<file path="config.mk">
export PLATFORM = asap7
export DESIGN_NAME = pwm_peripheral_flat
export DESIGN_NICKNAME = d
export VERILOG_FILES = /design/src/rtl/pwm_pkg.sv /design/src/rtl/pwm_peripheral_if.sv /design/src/rtl/pwm_prescaler.sv /design/src/rtl/pwm_peripheral.sv /design/src/flat_wrapper.sv
export SDC_FILE = /design/constraint.sdc
export NUM_CORES = 1
export LEC_CHECK = 0
export ABC_AREA = 1
export BUFFER_PORTS_ARGS = -buffer_cell BUFx3_ASAP7_75t_R
export CAP_MARGIN = 25
export CORE_UTILIZATION = 57
export CORNER = BC
export CTS_CLUSTER_DIAMETER = 30
export DETAILED_ROUTE_END_ITERATION = 16
export MAX_ROUTING_LAYER = M5
export PLACE_DENSITY = 0.86
export SLEW_MARGIN = 20
export SYNTH_ARGS = -nofsm -noshare
export SYNTH_HDL_FRONTEND = slang
export SYNTH_SLANG_ARGS = --single-unit
export TNS_END_PERCENT = 5
</file>
<file path="constraint.sdc">
# times in ps, capacitances in fF
create_clock -name clk -period 200 [get_ports clk]
set_input_delay 10 -clock clk [delete_from_list [all_inputs] [get_ports clk]]
set_output_delay 10 -clock clk [all_outputs]
set_load 3 [all_outputs]
</file>
<file path="src/rtl/pwm_pkg.sv">
// Shared constants, configuration struct and PWM level helper for pwm_peripheral.
package pwm_pkg;

  localparam int unsigned DIV_DEFAULT = 13;
  localparam int unsigned CNT_W       = 8;
  localparam int unsigned OUT_W       = 16;

  localparam logic [CNT_W-1:0] CNT_MAX   = 8'hFF;
  localparam logic [CNT_W-1:0] DUTY_OFF  = 8'h00;
  localparam logic [CNT_W-1:0] DUTY_FULL = 8'hFF;

  // Output bit i is controlled by bit i of {reg_15_8, reg_7_0}; every bit is populated.
  localparam logic [OUT_W-1:0] OUT_IDX_MAP = 16'hFFFF;

  typedef struct packed {
    logic [OUT_W-1:0] en_out;
    logic [OUT_W-1:0] en_pwm;
    logic [CNT_W-1:0] duty;
  } pwm_cfg_t;

  // 0 and FF are pinned so that FF means a true 100% rather than 255/256.
  function automatic logic pwm_level(input logic [CNT_W-1:0] cnt,
                                     input logic [CNT_W-1:0] duty);
    logic lvl;
    if (duty == DUTY_OFF)
      lvl = 1'b0;
    else if (duty == DUTY_FULL)
      lvl = 1'b1;
    else
      lvl = (cnt < duty);
    return lvl;
  endfunction

endpackage

</file>
<file path="src/rtl/pwm_peripheral_if.sv">
// Configuration-register inputs and PWM outputs of pwm_peripheral, bundled as one interface.
interface pwm_peripheral_if;
  import pwm_pkg::*;

  logic [7:0]       en_reg_out_7_0;
  logic [7:0]       en_reg_out_15_8;
  logic [7:0]       en_reg_pwm_7_0;
  logic [7:0]       en_reg_pwm_15_8;
  logic [7:0]       pwm_duty_cycle;
  logic [OUT_W-1:0] out;
  logic             period_start;

  modport master (
    output en_reg_out_7_0, en_reg_out_15_8, en_reg_pwm_7_0, en_reg_pwm_15_8, pwm_duty_cycle,
    input  out, period_start
  );

  modport slave (
    input  en_reg_out_7_0, en_reg_out_15_8, en_reg_pwm_7_0, en_reg_pwm_15_8, pwm_duty_cycle,
    output out, period_start
  );

endinterface

</file>
<file path="src/rtl/pwm_prescaler.sv">
// Divide-by-DIV prescaler: tick is high for the one cycle in DIV where pre_q == DIV-1.
module pwm_prescaler #(
  parameter int unsigned DIV   = 13,
  parameter int unsigned PRE_W = 16
) (
  input  logic clk,
  input  logic rst,
  output logic tick
);

  localparam logic [PRE_W-1:0] PRE_LAST = PRE_W'(DIV - 1);

  logic [PRE_W-1:0] pre_q, pre_d;

  always_comb begin
    tick  = (pre_q == PRE_LAST);
    pre_d = tick ? '0 : pre_q + PRE_W'(1);
  end

  always_ff @(posedge clk) begin
    if (rst)
      pre_q <= '0;
    else
      pre_q <= pre_d;
  end

endmodule

</file>
<file path="src/rtl/pwm_peripheral.sv">
// 16-output PWM peripheral driven from captured config registers.
// Define PWM_SHADOW_EN to load the active duty only at the period wrap (glitch-free updates).
module pwm_peripheral
  import pwm_pkg::*;
#(
  parameter int unsigned DIV   = DIV_DEFAULT,
  parameter int unsigned PRE_W = 16
) (
  input  logic              clk,
  input  logic              rst,
  pwm_peripheral_if.slave   bus
);

  pwm_cfg_t         cfg_q, cfg_d;
  logic [CNT_W-1:0] cnt_q, cnt_d;
  logic             ps_q, ps_d;
  logic [OUT_W-1:0] out_q, out_d;
  logic [CNT_W-1:0] duty_act;
  logic             tick;
  logic             wrap;
  logic             pwm_sig;

  pwm_prescaler #(
    .DIV   (DIV),
    .PRE_W (PRE_W)
  ) u_prescaler (
    .clk  (clk),
    .rst  (rst),
    .tick (tick)
  );

`ifdef PWM_SHADOW_EN
  logic [CNT_W-1:0] duty_q, duty_d;

  always_comb begin
    duty_d = wrap ? cfg_q.duty : duty_q;
  end

  always_ff @(posedge clk) begin
    if (rst)
      duty_q <= '0;
    else
      duty_q <= duty_d;
  end

  assign duty_act = duty_q;
`else
  assign duty_act = cfg_q.duty;
`endif

  // Config is quasi-static, so a single capture stage is enough; no synchroniser.
  always_comb begin
    cfg_d.en_out = {bus.en_reg_out_15_8, bus.en_reg_out_7_0};
    cfg_d.en_pwm = {bus.en_reg_pwm_15_8, bus.en_reg_pwm_7_0};
    cfg_d.duty   = bus.pwm_duty_cycle;
  end

  always_comb begin
    wrap    = tick && (cnt_q == CNT_MAX);
    cnt_d   = tick ? cnt_q + CNT_W'(1) : cnt_q;
    ps_d    = wrap;
    pwm_sig = pwm_level(cnt_q, duty_act);
    out_d   = OUT_IDX_MAP & cfg_q.en_out & (~cfg_q.en_pwm | {OUT_W{pwm_sig}});
  end

  always_ff @(posedge clk) begin
    if (rst) begin
      cfg_q <= '0;
      cnt_q <= '0;
      ps_q  <= 1'b0;
      out_q <= '0;
    end else begin
      cfg_q <= cfg_d;
      cnt_q <= cnt_d;
      ps_q  <= ps_d;
      out_q <= out_d;
    end
  end

  assign bus.out          = out_q;
  assign bus.period_start = ps_q;

endmodule
</file>
<file path="src/flat_wrapper.sv">
// flat-port wrapper written by rule: the top's interface ports become plain ports
module pwm_peripheral_flat import pwm_pkg::*;
#(
  parameter int unsigned DIV   = DIV_DEFAULT,
  parameter int unsigned PRE_W = 16
)
  (clk, rst, bus_en_reg_out_7_0, bus_en_reg_out_15_8, bus_en_reg_pwm_7_0, bus_en_reg_pwm_15_8, bus_pwm_duty_cycle, bus_out, bus_period_start);
  pwm_peripheral_if bus_i ();
  input  logic clk;
  input  logic rst;
  input wire logic [$bits(bus_i.en_reg_out_7_0)-1:0] bus_en_reg_out_7_0;
  input wire logic [$bits(bus_i.en_reg_out_15_8)-1:0] bus_en_reg_out_15_8;
  input wire logic [$bits(bus_i.en_reg_pwm_7_0)-1:0] bus_en_reg_pwm_7_0;
  input wire logic [$bits(bus_i.en_reg_pwm_15_8)-1:0] bus_en_reg_pwm_15_8;
  input wire logic [$bits(bus_i.pwm_duty_cycle)-1:0] bus_pwm_duty_cycle;
  output wire logic [$bits(bus_i.out)-1:0] bus_out;
  output wire logic [$bits(bus_i.period_start)-1:0] bus_period_start;
  assign bus_i.en_reg_out_7_0 = bus_en_reg_out_7_0;
  assign bus_i.en_reg_out_15_8 = bus_en_reg_out_15_8;
  assign bus_i.en_reg_pwm_7_0 = bus_en_reg_pwm_7_0;
  assign bus_i.en_reg_pwm_15_8 = bus_en_reg_pwm_15_8;
  assign bus_i.pwm_duty_cycle = bus_pwm_duty_cycle;
  assign bus_out = bus_i.out;
  assign bus_period_start = bus_i.period_start;
  pwm_peripheral #(.DIV(DIV), .PRE_W(PRE_W)) u_core (.clk(clk), .rst(rst), .bus(bus_i));
endmodule
</file>
==> results of run 1 <==
[where the power goes]
group	leakage (nW)	internal [mW]	total (mW)	switching, mW
combinational	27.5	0.102	0.167	0.0655
clock	0.994	0.0961	0.357	0.261
sequential	13.1	0.624	0.636	0.0117
[critical path, stage by stage, from the launching register on]
cell	delay, ps
DFFHQNx1_ASAP7_75t_R	52
NOR2x1_ASAP7_75t_R	22
NAND2x1_ASAP7_75t_R	17
NOR2x1_ASAP7_75t_R	18
AND3x4_ASAP7_75t_R	25
NAND2x2_ASAP7_75t_R	19
NOR2x1_ASAP7_75t_R	18
NAND2x1_ASAP7_75t_R	12
AOI21x1_ASAP7_75t_R	7
[kinds of logic after synthesis]
logic type / after synthesis / synth area share [%]
AO/OA/AOI/OAI: 51 / 12.1
XOR/XNOR: 7 / 2.36
adder cells (fa/ha/maj): 4 / 1.09
buffers and inverters: 71 / 7.79
flip-flops: 81 / 49.1
AND/OR/NAND/NOR: 138 / 27.6
[area by class of cell]
cell class | count | area [µm²]
Sequential cell | 81 | 23.6
Multi-Input combinational cell | 200 | 20.8
Fill cell | 299 | 15.5
Timing Repair Buffer | 189 | 14.8
Inverter | 60 | 2.70
Tap cell | 66 | 1.92
Clock inverter | 7 | 1.39
Clock buffer | 9 | 0.656
[routing by layer]
layer / vias to the layer above / share of wire, %
M5: 0 / 5.1
M3: 175 / 59
M4: 44 / 5.9
M2: 1894 / 30
M7: - / 0
M1: 1453 / -
M6: 0 / 0
[registers in the layout (all words and copies together) (netlist names)]
name and flops:
u_core.bus.out 16, u_core.bus.period_start 1, u_core.cfg_q 32, u_core.cnt_q 8, u_core.duty_act 8, u_core.u_prescaler.pre_q 16
[cells in the final DEF (no fill, tap or decap), drive strengths merged]
cell and count:
AOI21 30, OR4 4, AND4 2, DFFHQN 81
OA21 4, AOI211 1, XOR2 3, BUF 198
AO21 4, OR2 18, XNOR2 4, OR3 1
CKINVDC 3, NOR2 25, AND2 50, AND3 11
OAI21 11, NAND3 3, MAJ 4, NOR3 4
INV 64, NAND2 20, OA211 1
[how the worst min path moves through the flow]
| stage | cells after the start | end | slack [ps] |
|---|---|---|---|
| floorplan | 1 | u_core.cfg_q[10]$_SDFF_PP0_ | 12 |
| global placement | 2 | u_core.cfg_q[39]$_SDFF_PP0_ | 23 |
| detailed placement | 2 | u_core.cfg_q[13]$_SDFF_PP0_ | 23 |
| CTS | 2 | u_core.cfg_q[25]$_SDFF_PP0_ | -31 |
| global route | 5 | u_core.cfg_q[30]$_SDFF_PP0_ | 0.8 |
| finish | 4 | u_core.cnt_q[5]$_SDFFE_PP0P_ | 2 |
[repair_timing]
action	in CTS	in global routing
hold buffers	102	20
gates resized for setup	0	0
endpoints found under the hold margin	62	28
setup buffers	0	1
setup endpoints to repair	0	3
==> summary by stage, run 1 <==
Detailed routing
Detailed routing inserted a total of 3,566 vias. For this block, wires on M2 add up to 326 µm. The number of DRC markers in iteration 0 is 39. Wire segments on M3 add up to 634 µm in the final route. After detailed routing, the number of vias per cell comes to 5.83. The iteration count of the initial detailed-routing pass is 3. The wire length on M4 is 64 µm.

Dividing the detail-routed wire length by the instance count gives 1.77 µm. The antenna violation net count after detailed routing is 0. The wire length reported by the detailed router is 1080 µm. The remaining design rule violation count is 0.

CTS
TritonCTS built the clock tree. The insertion delay of the later-clocked pin in the worst-skew pair is 50 ps. The H-tree depth is 3.

Clock-pin slew was measured on the worst setup and hold paths at 36 ps. Counting along the longest clock path gives a buffer depth of 2. The root buffer selected by CTS is BUFx2_ASAP7_75t_R. The clock sink total is 81. The number of clock buffers added by TritonCTS is 9.

Timing
For the final database, setup skew stands at 5.22 ps. The total negative setup slack is 0 ps. The final hold slack is 1.62 ps. The headroom to the max-slew limit is 71.8%. For this run, the top clock speed supported by timing is 5130 MHz. The final critical-path share of the clock period is 97.4%. The number of hold violations in the final report is 0. For the pin with the worst max-slew slack, the measured transition is 90.2 ps.

For the finished layout, the period the worst path requires is 195 ps. The count of pins over their slew limit is 0. After layout, the worst setup slack is 5.24 ps. Setup violations remaining at the end of the flow were counted as 0.

Yosys
The synthesized netlist occupies a cell area of 48.1 µm². The leading cell type by number of instances after synthesis is DFFHQNx1_ASAP7_75t_R. The most used flip-flop cell after synthesis is DFFHQNx1_ASAP7_75t_R.

Counting flops and latches in the post-synthesis netlist gives 81. Counting every net in the synthesized netlist gives 394. Summed over all instances, the cell type with the most area after synthesis is DFFHQNx1_ASAP7_75t_R. The fraction of the yosys area taken by sequential cells is 49.1%. The total number of yosys warnings is 1. Yosys attributes the largest share of cell area to DFFHQNx1_ASAP7_75t_R, AND2x2_ASAP7_75t_R, AOI21x1_ASAP7_75t_R, INVx1_ASAP7_75t_R, NOR2x1_ASAP7_75t_R.

The commonest cells after synthesis are DFFHQNx1_ASAP7_75t_R, INVx1_ASAP7_75t_R, AND2x2_ASAP7_75t_R, AOI21x1_ASAP7_75t_R, NOR2x1_ASAP7_75t_R. The area share of the leading cell type in the synthesized netlist is 49.1%. The count of different cell masters after synthesis is 32. Of all flip-flops after synthesis, the portion carrying an async set or reset was 0%. The cell count after synthesis came out at 352. After synthesis, the mean cell area works out to 0.137 µm².

Power
In this run the power density over the cells is 17,600 nW/µm². The peak ir drop on the vdd network is 7.25 mV. The static power due to leakage is 41.6 nW. The design draws 1.16 mW.

Floorplanning
The die covers 125 µm². The total number of placement rows is 33. The vertical extent of the die is 11.2 µm. Measured along the x axis, the die boundary spans 11.2 µm. The I/O pin count is 59. The starting utilization of the core area is 59.2%. The area of the core region is 81.3 µm².

Setup path
In this run the worst path has a maximum fanout of 8. STA classifies the critical path startpoint as a flip-flop. The endpoint type of the worst setup path is a flip-flop. The worst setup path is of the reg -> reg kind. The endpoint of the most critical register-to-register path is u_core.u_prescaler.pre_q[11]$_SDFF_PP0_. The capturing instance or port of the critical path is u_core.u_prescaler.pre_q[11]$_SDFF_PP0_. The worst reg-to-reg setup slack is 5 ps. The arrival time reported for the critical path endpoint is 243 ps. The launch point of the worst path is u_core.u_prescaler.pre_q[0]$_SDFF_PP0_.

In this run the critical register-to-register path is launched from u_core.u_prescaler.pre_q[0]$_SDFF_PP0_. The number of cells on the worst reg-to-reg path is 8. Data on the critical path is required at its endpoint by 248 ps.

Place
Once placement completed, the tool counted placed cells totaling 473. The count of input and output buffers is 58. Routability-driven placement finished with a final weighted congestion of 0.610. Once detailed placement completed, the half-perimeter wirelength came to 542 µm.

Prior to clock tree synthesis, the placed netlist has a worst setup slack of 6.22 ps. Summing all placed instances gives a cell area of 54.8 µm².

Global route
Global routing used 2.31% of the available M4 tracks. The number of global-route vias before repair is 3,609. Entering global routing, the biggest net connects 46 pins.

Global routing used 18.3% of the available M2 tracks. The aggregate global routing overflow is 0. The first global-routing pass estimated 1640 µm of wire.

The global-route usage over all layers is 13.6%. The M3 usage is 25.9%. The routing layer with the top usage in global route is M3.

Min path
The class of the tightest hold or removal check is in -> reg. The startpoint identified for the worst hold timing path is rst.

Cells and area
For this run, the post-layout net count is 583. The number of antenna diodes in the final layout is 0. The design area is 65.9 µm². The final design utilization is 81.0%. Cells with a size suffix above 1 make up 54.4% of the layout. The finished layout holds 612 standard cells, fillers aside. The layout overhead on the synthesized area is 36.8%.

Outcome
The run finished with clean final reports.

Run
The tool flagged a number of max-cap violations equal to 0.
Power figures use the tool's default switching activity.
==> inputs of run 2 (changes only) <==
Clock period 200 ps to 210 ps, I/O delays scaled along.
==> run 2 against run 1 <==
Effect of this change:
- sequential power decreased by 4.9%
- maximum frequency decreased by 0.32%
- combinational power down 5%
- final cell count grew 0.33%
- non-clock buffer count rose by 2
- via count shrank 0.14%
- critical path depth stayed put
- largest power group unchanged
- sequential share of layout area decreased by 0.45 points
- clock power is 62% higher
- first-iteration DRC count up 28%
- highest routed layer unchanged
- global-route usage decreased by 0.29 points
- utilization grew 1.0 points
==> summary by stage, run 2 (same netlist as run 1, synthesis figures left out) <==
Power
The combinational share of power is 11.8% (-2.6 points). The clock share of power was 43.0% (+12 points). The overall power of the completed layout is 1.34 mW (+16%).

The peak ir drop on the vdd network is 7.38 mV (+1.9%). The net switching component of the power came to 315 µW (-6.9%). The cell-internal power is 1.03 mW (+25%). The share of power burned in registers came to 45.2% (-9.6 points). The static power due to leakage was 43.3 nW (+4.2%). The fraction of power spent switching nets was 23.5% (-5.6 points). The power density over the cells was 20,100 nW/µm² (+14%).

Timing
The total of endpoints with negative setup slack in the final report is 0 (unchanged). Setup repair after global routing left no endpoint under its margin. The highest attainable clock frequency is 5120 MHz (-0.32%). The final critical-path share of the clock period is 93.0% (-4.3 points). The number of hold violations in the final report came to 0 (unchanged). The total negative setup slack is 0 ps (unchanged). The headroom to the max-slew limit came to 73.8% (+2.0 points). The count of pins over their slew limit is 0 (unchanged). The post-route clock skew came to 5.91 ps (+0.696 ps). The slew of the pin with the lowest slew margin is 83.7 ps (-6.46 ps). The time the final worst path needs with I/O delays and setup came to 195 ps (+0.635 ps).

Cells and area
The final design utilization is 82.0% (+1.0 points). In the layout the commonest cells are BUFx2_ASAP7_75t_R, DFFHQNx1_ASAP7_75t_R, BUFx3_ASAP7_75t_R. The share of layout cells above drive strength 1 is 54.6% (+0.17 points).

The net count of the finished layout is 585 (+0.34%). The commonest non-fill, non-tap cell in the layout is BUFx2_ASAP7_75t_R. The top register by number of flip-flops is u_core.cfg_q. The final antenna diode count is 0 (unchanged). The flip-flop count of the largest register after layout is 32 (unchanged). The layout overhead on the synthesized area is 38.6%.

The number of cells in the finished layout apart from fillers is 614 (+0.33%).

CTS
TritonCTS built the clock tree. The clock buffer count from CTS is 9 (unchanged). The clock sink total is 81 (unchanged).

The post-CTS setup-driven buffer insertion count is 0 (unchanged). The insertion delay of the later-clocked pin in the worst-skew pair was 51 ps (about the same). The register clock-pin slew on the reported worst setup and hold paths is 37 ps (about the same).

In this run the clock root is driven by a BUFx2_ASAP7_75t_R. The maximum count of clock buffers along a single path was 2 (unchanged). The H-tree depth came to 3 (unchanged).

Floorplanning
The horizontal die dimension is 11.2 µm (unchanged). The area of the core region came to 81.3 µm² (unchanged). The total number of placement rows is 33 (unchanged). The vertical extent of the die is 11.2 µm (unchanged). The die footprint is 125 µm² (unchanged). The starting utilization of the core area is 59.2% (unchanged). The I/O pin count is 59 (unchanged).

Detailed routing
The iteration count of the initial detailed-routing pass is 3 (unchanged). The via density per instance was 5.80 (-0.47%). The antenna violation net count after detailed routing is 0 (unchanged). The routed length per placed instance was 1.74 µm (-1.2%).

The number of DRC markers in iteration 0 is 50 (+28%). The via count of the routed design was 3,561 (-0.14%). The wire length reported by the detailed router is 1070 µm (-0.93%). The remaining design rule violation count is 0 (unchanged).

Place
The final RePlAce weighted congestion is 0.555 (-9.0%). The estimated wirelength of the detail-placed design is 544 µm (+0.31%). The count of input and output buffers is 58 (unchanged). The count of placed standard cells including taps was 475 (+0.42%).

Global route
The pin count of the biggest net entering global routing came to 46 (unchanged). The number of global-route vias before repair is 3,643 (+0.94%). The aggregate global routing overflow is 0 (unchanged). The global-route usage over all layers is 13.3% (-0.29 points). The first-pass GRT wire length is 1610 µm (-2.1%).

Setup path
The maximum fanout encountered on the critical timing path was 10 (+2). The kind of start point of the critical path is a flip-flop. STA classifies the critical path endpoint as a flip-flop. The data required time at the worst endpoint is 251 ps (+3 ps).

The arrival time reported for the critical path endpoint is 236 ps (-7 ps). The category of the critical setup timing path is reg -> reg.

Min path
The class of the tightest hold or removal check is in -> reg.

Outcome
The flow ran to the end, and the final reports show no timing, DRC or antenna violations.

Run
The count of maximum capacitance violations is 0 (unchanged).
[run 2: repair_timing]
action,CTS,global route
resized for setup,0,0
hold endpoints to repair,62,28
hold buffers,102,21
[run 2: layout make-up]
class                      count  area [µm²]
tap                           66        1.92
fill                         296        14.6
clock inverter                 2       0.262
clock buffer                  14        2.52
multi-input combinational    200        20.8
inverter                      60        2.70
timing repair buffer         191        14.9
sequential                    81        23.6
[run 2: power groups by stage]
stage	clock, mW	sequential [mW]	combinational, mW
2_1_floorplan	0	0.624	0.0689
3_3_place_gp	0	0.625	0.102
3_5_place_dp	0	0.625	0.103
4_1_cts	0.566	0.604	0.144
5_1_grt	0.593	0.606	0.164
6_report	0.577	0.605	0.158
[run 2: path summary, 6_finish.rpt]
check / start / end / slack, ps / cells after the start
max: u_core.u_prescaler.pre_q[0]$_SDFF_PP0_ / u_core.u_prescaler.pre_q[10]$_SDFF_PP0_ / 15 / 8
min: bus_en_reg_out_15_8[4] / u_core.cfg_q[36]$_SDFF_PP0_ / 3 / 5
max reg2reg: u_core.u_prescaler.pre_q[0]$_SDFF_PP0_ / u_core.u_prescaler.pre_q[10]$_SDFF_PP0_ / 15 / 8
min reg2reg: u_core.cfg_q[15]$_SDFF_PP0_ / u_core.bus.out[7]$_SDFF_PP0_ / 33 / 2
[run 2: critical path: stages, from the launching register on]
cell and delay [ps]:
DFFHQNx1_ASAP7_75t_R 51, AND2x2_ASAP7_75t_R 26, NAND2x1_ASAP7_75t_R 10, NOR2x1_ASAP7_75t_R 14, NAND2x2_ASAP7_75t_R 24, AND2x4_ASAP7_75t_R 26
INVx5_ASAP7_75t_R 10, AO21x1_ASAP7_75t_R 18, NOR2x1_ASAP7_75t_R 7
[run 2: per-stage QoR]
stage          worst slack, ps  area, µm²  hold WS [ps]
2_1_floorplan             25.2       48.1          12.7
5_1_grt                   8.74       66.7         0.388
6_report                  14.6       66.7          3.04
3_5_place_dp              15.3       55.0          23.5
4_1_cts                   15.3       65.2         -30.2
3_3_place_gp              18.6       55.0          23.4
[run 2: per-layer routing]
| metal | wire length, µm | vias to the layer above | global-route usage (%) |
|---|---|---|---|
| M7 | 0 | - | - |
| M6 | 0 | 0 | - |
| M5 | 67 | 0 | 4.52 |
| M4 | 55 | 60 | 2.63 |
| M3 | 613 | 175 | 24.1 |
| M2 | 333 | 1869 | 18.0 |
| M1 | - | 1457 | - |
==> inputs of run 3 (changes only) <==
Settings changed: ABC_AREA 1 to 0, CORE_UTILIZATION 57 to 55, PLACE_DENSITY 0.86 to 0.85.
==> run 3 against run 2 <==
Effect of this change:
- the flow now finishes with violations (setup timing)
- register-to-register slack got worse by 15 ps
- setup slack got worse by 15 ps
- clock power fell by 22%
- count of clock-buffer cells in the layout fell by 2
- critical endpoint is now u_core.u_prescaler.pre_q[15]$_SDFF_PP0_
- maximum frequency fell by 7.0%
- largest cell class unchanged
- highest routed layer unchanged
- total power fell by 10%
- sequential power barely moved
- utilization rose by 2.2 points
- sequential share of layout area rose by 3.7 points
- wire length fell by 3.5%
==> summary by stage, run 3 <==
Yosys
The biggest area contributor in the post-synthesis netlist is DFFHQNx1_ASAP7_75t_R. The count of different cell masters after synthesis came to 29 (-9.4%). The fraction of the yosys area taken by sequential cells is 57.5% (+8.4 points). The total number of yosys warnings was 1 (unchanged). Among all flip-flop cells after synthesis, the most frequent one is DFFHQNx1_ASAP7_75t_R.

The mean post-synth cell area is 0.146 µm² (+6.9%). Yosys attributes the largest share of cell area to DFFHQNx1_ASAP7_75t_R, AND2x2_ASAP7_75t_R, OA211x2_ASAP7_75t_R, INVx1_ASAP7_75t_R, AND3x1_ASAP7_75t_R. The number of cells produced by synthesis came to 281 (-20%). The area share of the leading cell type in the synthesized netlist came to 57.5% (+8.4 points). The total nets after synthesis is 323 (-18%). The cell area after synthesis came to 41.1 µm² (-15%). By instance count, the leading cell after synthesis is DFFHQNx1_ASAP7_75t_R. The total of flip-flops plus latches after synthesis was 81 (unchanged). The async set or reset register ratio after synthesis came to 0% (unchanged). Ranked by instance count, the synthesized netlist is headed by DFFHQNx1_ASAP7_75t_R, AND2x2_ASAP7_75t_R, INVx1_ASAP7_75t_R, AND3x1_ASAP7_75t_R, OA211x2_ASAP7_75t_R.

Timing
The headroom to the max-slew limit came to 76.0% (+2.2 points). The total of endpoints with negative setup slack in the final report was 1 (+1). The post-route clock skew is 6.85 ps (+0.938 ps). The time the final worst path needs with I/O delays and setup is 210 ps (+14.6 ps). The final critical-path setup slack is -0.00883 ps (-14.6 ps). The count of pins over their slew limit came to 0 (unchanged). The slew of the pin with the lowest slew margin was 76.7 ps (-6.98 ps).

The final critical-path share of the clock period came to 100% (+7.0 points). The number of hold violations in the final report came to 0 (unchanged). The highest attainable clock frequency is 4760 MHz (-7.0%). Setup repair after global routing could not meet its margin everywhere.

The final hold slack was 0.205 ps (-2.83 ps).

Setup path
The critical path goes through OR5x2 -> OR4x2 -> OR4x1 -> OR2x2 -> XOR2x2 -> AND2x4. The arrival time reported for the critical path endpoint is 252 ps (+16 ps). The critical path is of the reg -> reg type. On the critical path, the stage with the largest delay is an instance of DFFHQNx1_ASAP7_75t_R. The worst stage delay on the critical path is 43 ps (-8 ps). The maximum fanout encountered on the critical timing path is 2 (-8). The kind of start point of the critical path is a flip-flop. The data required time at the worst endpoint is 252 ps (+2 ps). The endpoint type of the worst setup path is a flip-flop.

Cells and area
The commonest non-fill, non-tap cell in the layout is BUFx2_ASAP7_75t_R. Counting flops per register, the top entry is u_core.cfg_q. The filler cell count is 228 (-23%). The net count of the finished layout is 529 (-9.6%). The layout overhead on the synthesized area is 47.3%. The top cell types in the final layout, fill and taps aside, are BUFx2_ASAP7_75t_R, DFFHQNx1_ASAP7_75t_R, BUFx3_ASAP7_75t_R.

The flip-flop count of the largest register after layout was 32 (unchanged). The final antenna diode count is 0 (unchanged). The design area is 60.5 µm² (-9.3%).

The share of layout cells above drive strength 1 is 62.0% (+7.4 points).

Outcome
The final reports fail on setup timing. The run finished, with violations left.

CTS
The H-tree depth was 3 (unchanged). The clock sink total is 81 (unchanged). The CTS tree is built. The insertion delay of the later-clocked pin in the worst-skew pair is 54 ps (+3 ps). The post-cts gate resize count came to 0 (unchanged).

The maximum count of clock buffers along a single path was 2 (unchanged). The clock buffer count from CTS is 9 (unchanged). The register clock-pin slew on the reported worst setup and hold paths is 42 ps (+5 ps). The root buffer selected by CTS is BUFx2_ASAP7_75t_R.

Floorplanning
The I/O pin count is 59 (unchanged). The horizontal die dimension is 10.6 µm (-4.9%). The starting utilization of the core area is 57.2% (-2.0 points). The area of the core region is 71.9 µm² (-12%).

The die footprint is 113 µm² (-9.5%). The total number of placement rows is 31 (-6.1%). The vertical extent of the die was 10.6 µm (-4.9%).

Power
The static power due to leakage is 39.8 nW (-8.2%). The power density over the cells is 19,900 nW/µm² (-1.1%). The peak ir drop on the vdd network is 5.92 mV (-20%).

Detailed routing
The remaining design rule violation count is 0 (unchanged). The via density per instance came to 5.97 (+3.0%). The routed length per placed instance is 1.87 µm (+7.0%).

The antenna violation net count after detailed routing is 0 (unchanged). The post-route M2 wirelength is 296 µm (-11%). The wire length on M3 is 602 µm (-1.8%). The wire length reported by the detailed router is 1030 µm (-3.5%). The iteration count of the initial detailed-routing pass is 4 (+1). The via count of the routed design is 3,310 (-7.0%). The number of DRC markers in iteration 0 is 80 (+60%).

The wire length on M4 is 76 µm (+38%).

Global route
The number of global-route vias before repair is 3,208 (-12%). The first-pass GRT wire length was 1420 µm (-12%). The aggregate global routing overflow is 0 (unchanged). The pin count of the biggest net entering global routing is 42 (-8.7%). The global-route usage over all layers came to 13.4% (+0.13 points).

Run
The count of maximum capacitance violations was 0 (unchanged).

Place
The final RePlAce weighted congestion is 0.552 (-0.43%). The estimated wirelength of the detail-placed design came to 473 µm (-13%). The cell area reported after detailed placement is 49.1 µm² (-11%).

The count of input and output buffers is 58 (unchanged).

Min path
The min-delay analysis places its worst path in the category in -> reg.
## run 3: report_power, final
part | total (mW) | internal (mW) | switching [mW]
clock | 0.450 | 0.207 | 0.244
sequential | 0.605 | 0.595 | 0.00955
combinational | 0.147 | 0.0942 | 0.0528
total | 1.20 | 0.896 | 0.306
## run 3: area by class of cell
class | count | area (µm²) | share of cell area (%)
clock buffer | 12 | 1.56 | 2.58
clock inverter | 4 | 0.671 | 1.11
inverter | 44 | 1.92 | 3.18
multi-input combinational | 147 | 14.9 | 24.6
sequential | 81 | 23.6 | 39.1
tap | 62 | 1.81 | 2.99
timing repair buffer | 204 | 16.0 | 26.5
## run 3: metal layers
| metal | global-route usage (%) | vias to the layer above | share of wire (%) |
|---|---|---|---|
| M1 | - | 1313 | - |
| M2 | 16.6 | 1760 | 29 |
| M3 | 25.3 | 187 | 58 |
| M4 | 3.43 | 50 | 7.4 |
| M5 | 4.35 | 0 | 5.7 |
| M6 | - | 0 | 0 |
| M7 | - | - | 0 |
## run 3: cell families after synthesis
kind of cell,Yosys count,synth area share [%]
AND/OR/NAND/NOR,108,23.8
flip-flops,81,57.5
AO/OA/AOI/OAI,29,8.62
XOR/XNOR,9,3.51
adder cells (fa/ha/maj),1,0.319
buffers and inverters,53,6.28
## run 3: stage by stage
stage               power [mW]  setup TNS [ps]  cells  worst slack, ps  utilization (%)
floorplan                0.678           -24.0    281            -24.0                -
global placement         0.714               0    412             1.76             68.3
detailed placement       0.715           -2.76    412            -2.76             68.3
CTS                       1.17               0    532            0.210             82.0
global route              1.22           -15.6    554            -5.31             84.2
finish                    1.20        -0.00883    554         -0.00883             84.2
## run 3: worst max-delay path, delay by kind of cell, from the launching register on
family / cells / cell delay (ps)
XOR/XNOR: 1 / 25
flip-flops: 1 / 43
AND/OR/NAND/NOR: 5 / 134
## run 3: worst paths after layout
kind | to | slack, ps | cells past startpoint | startpoint
min | u_core.cfg_q[29]$_SDFF_PP0_ | 0.2 | 5 | bus_en_reg_out_7_0[5]
max | u_core.u_prescaler.pre_q[15]$_SDFF_PP0_ | -0.009 | 6 | u_core.u_prescaler.pre_q[4]$_SDFF_PP0_
max reg2reg | u_core.u_prescaler.pre_q[15]$_SDFF_PP0_ | -0.009 | 6 | u_core.u_prescaler.pre_q[4]$_SDFF_PP0_
min reg2reg | u_core.bus.out[14]$_SDFF_PP0_ | 43 | 1 | u_core.cfg_q[22]$_SDFF_PP0_
## run 3: timing repair
item / in CTS / in global routing
endpoints found under the hold margin: 42 / 8
pin swaps: 1 / 4
setup buffers: 1 / 0
setup endpoints to repair: 1 / 2
hold buffers: 103 / 22
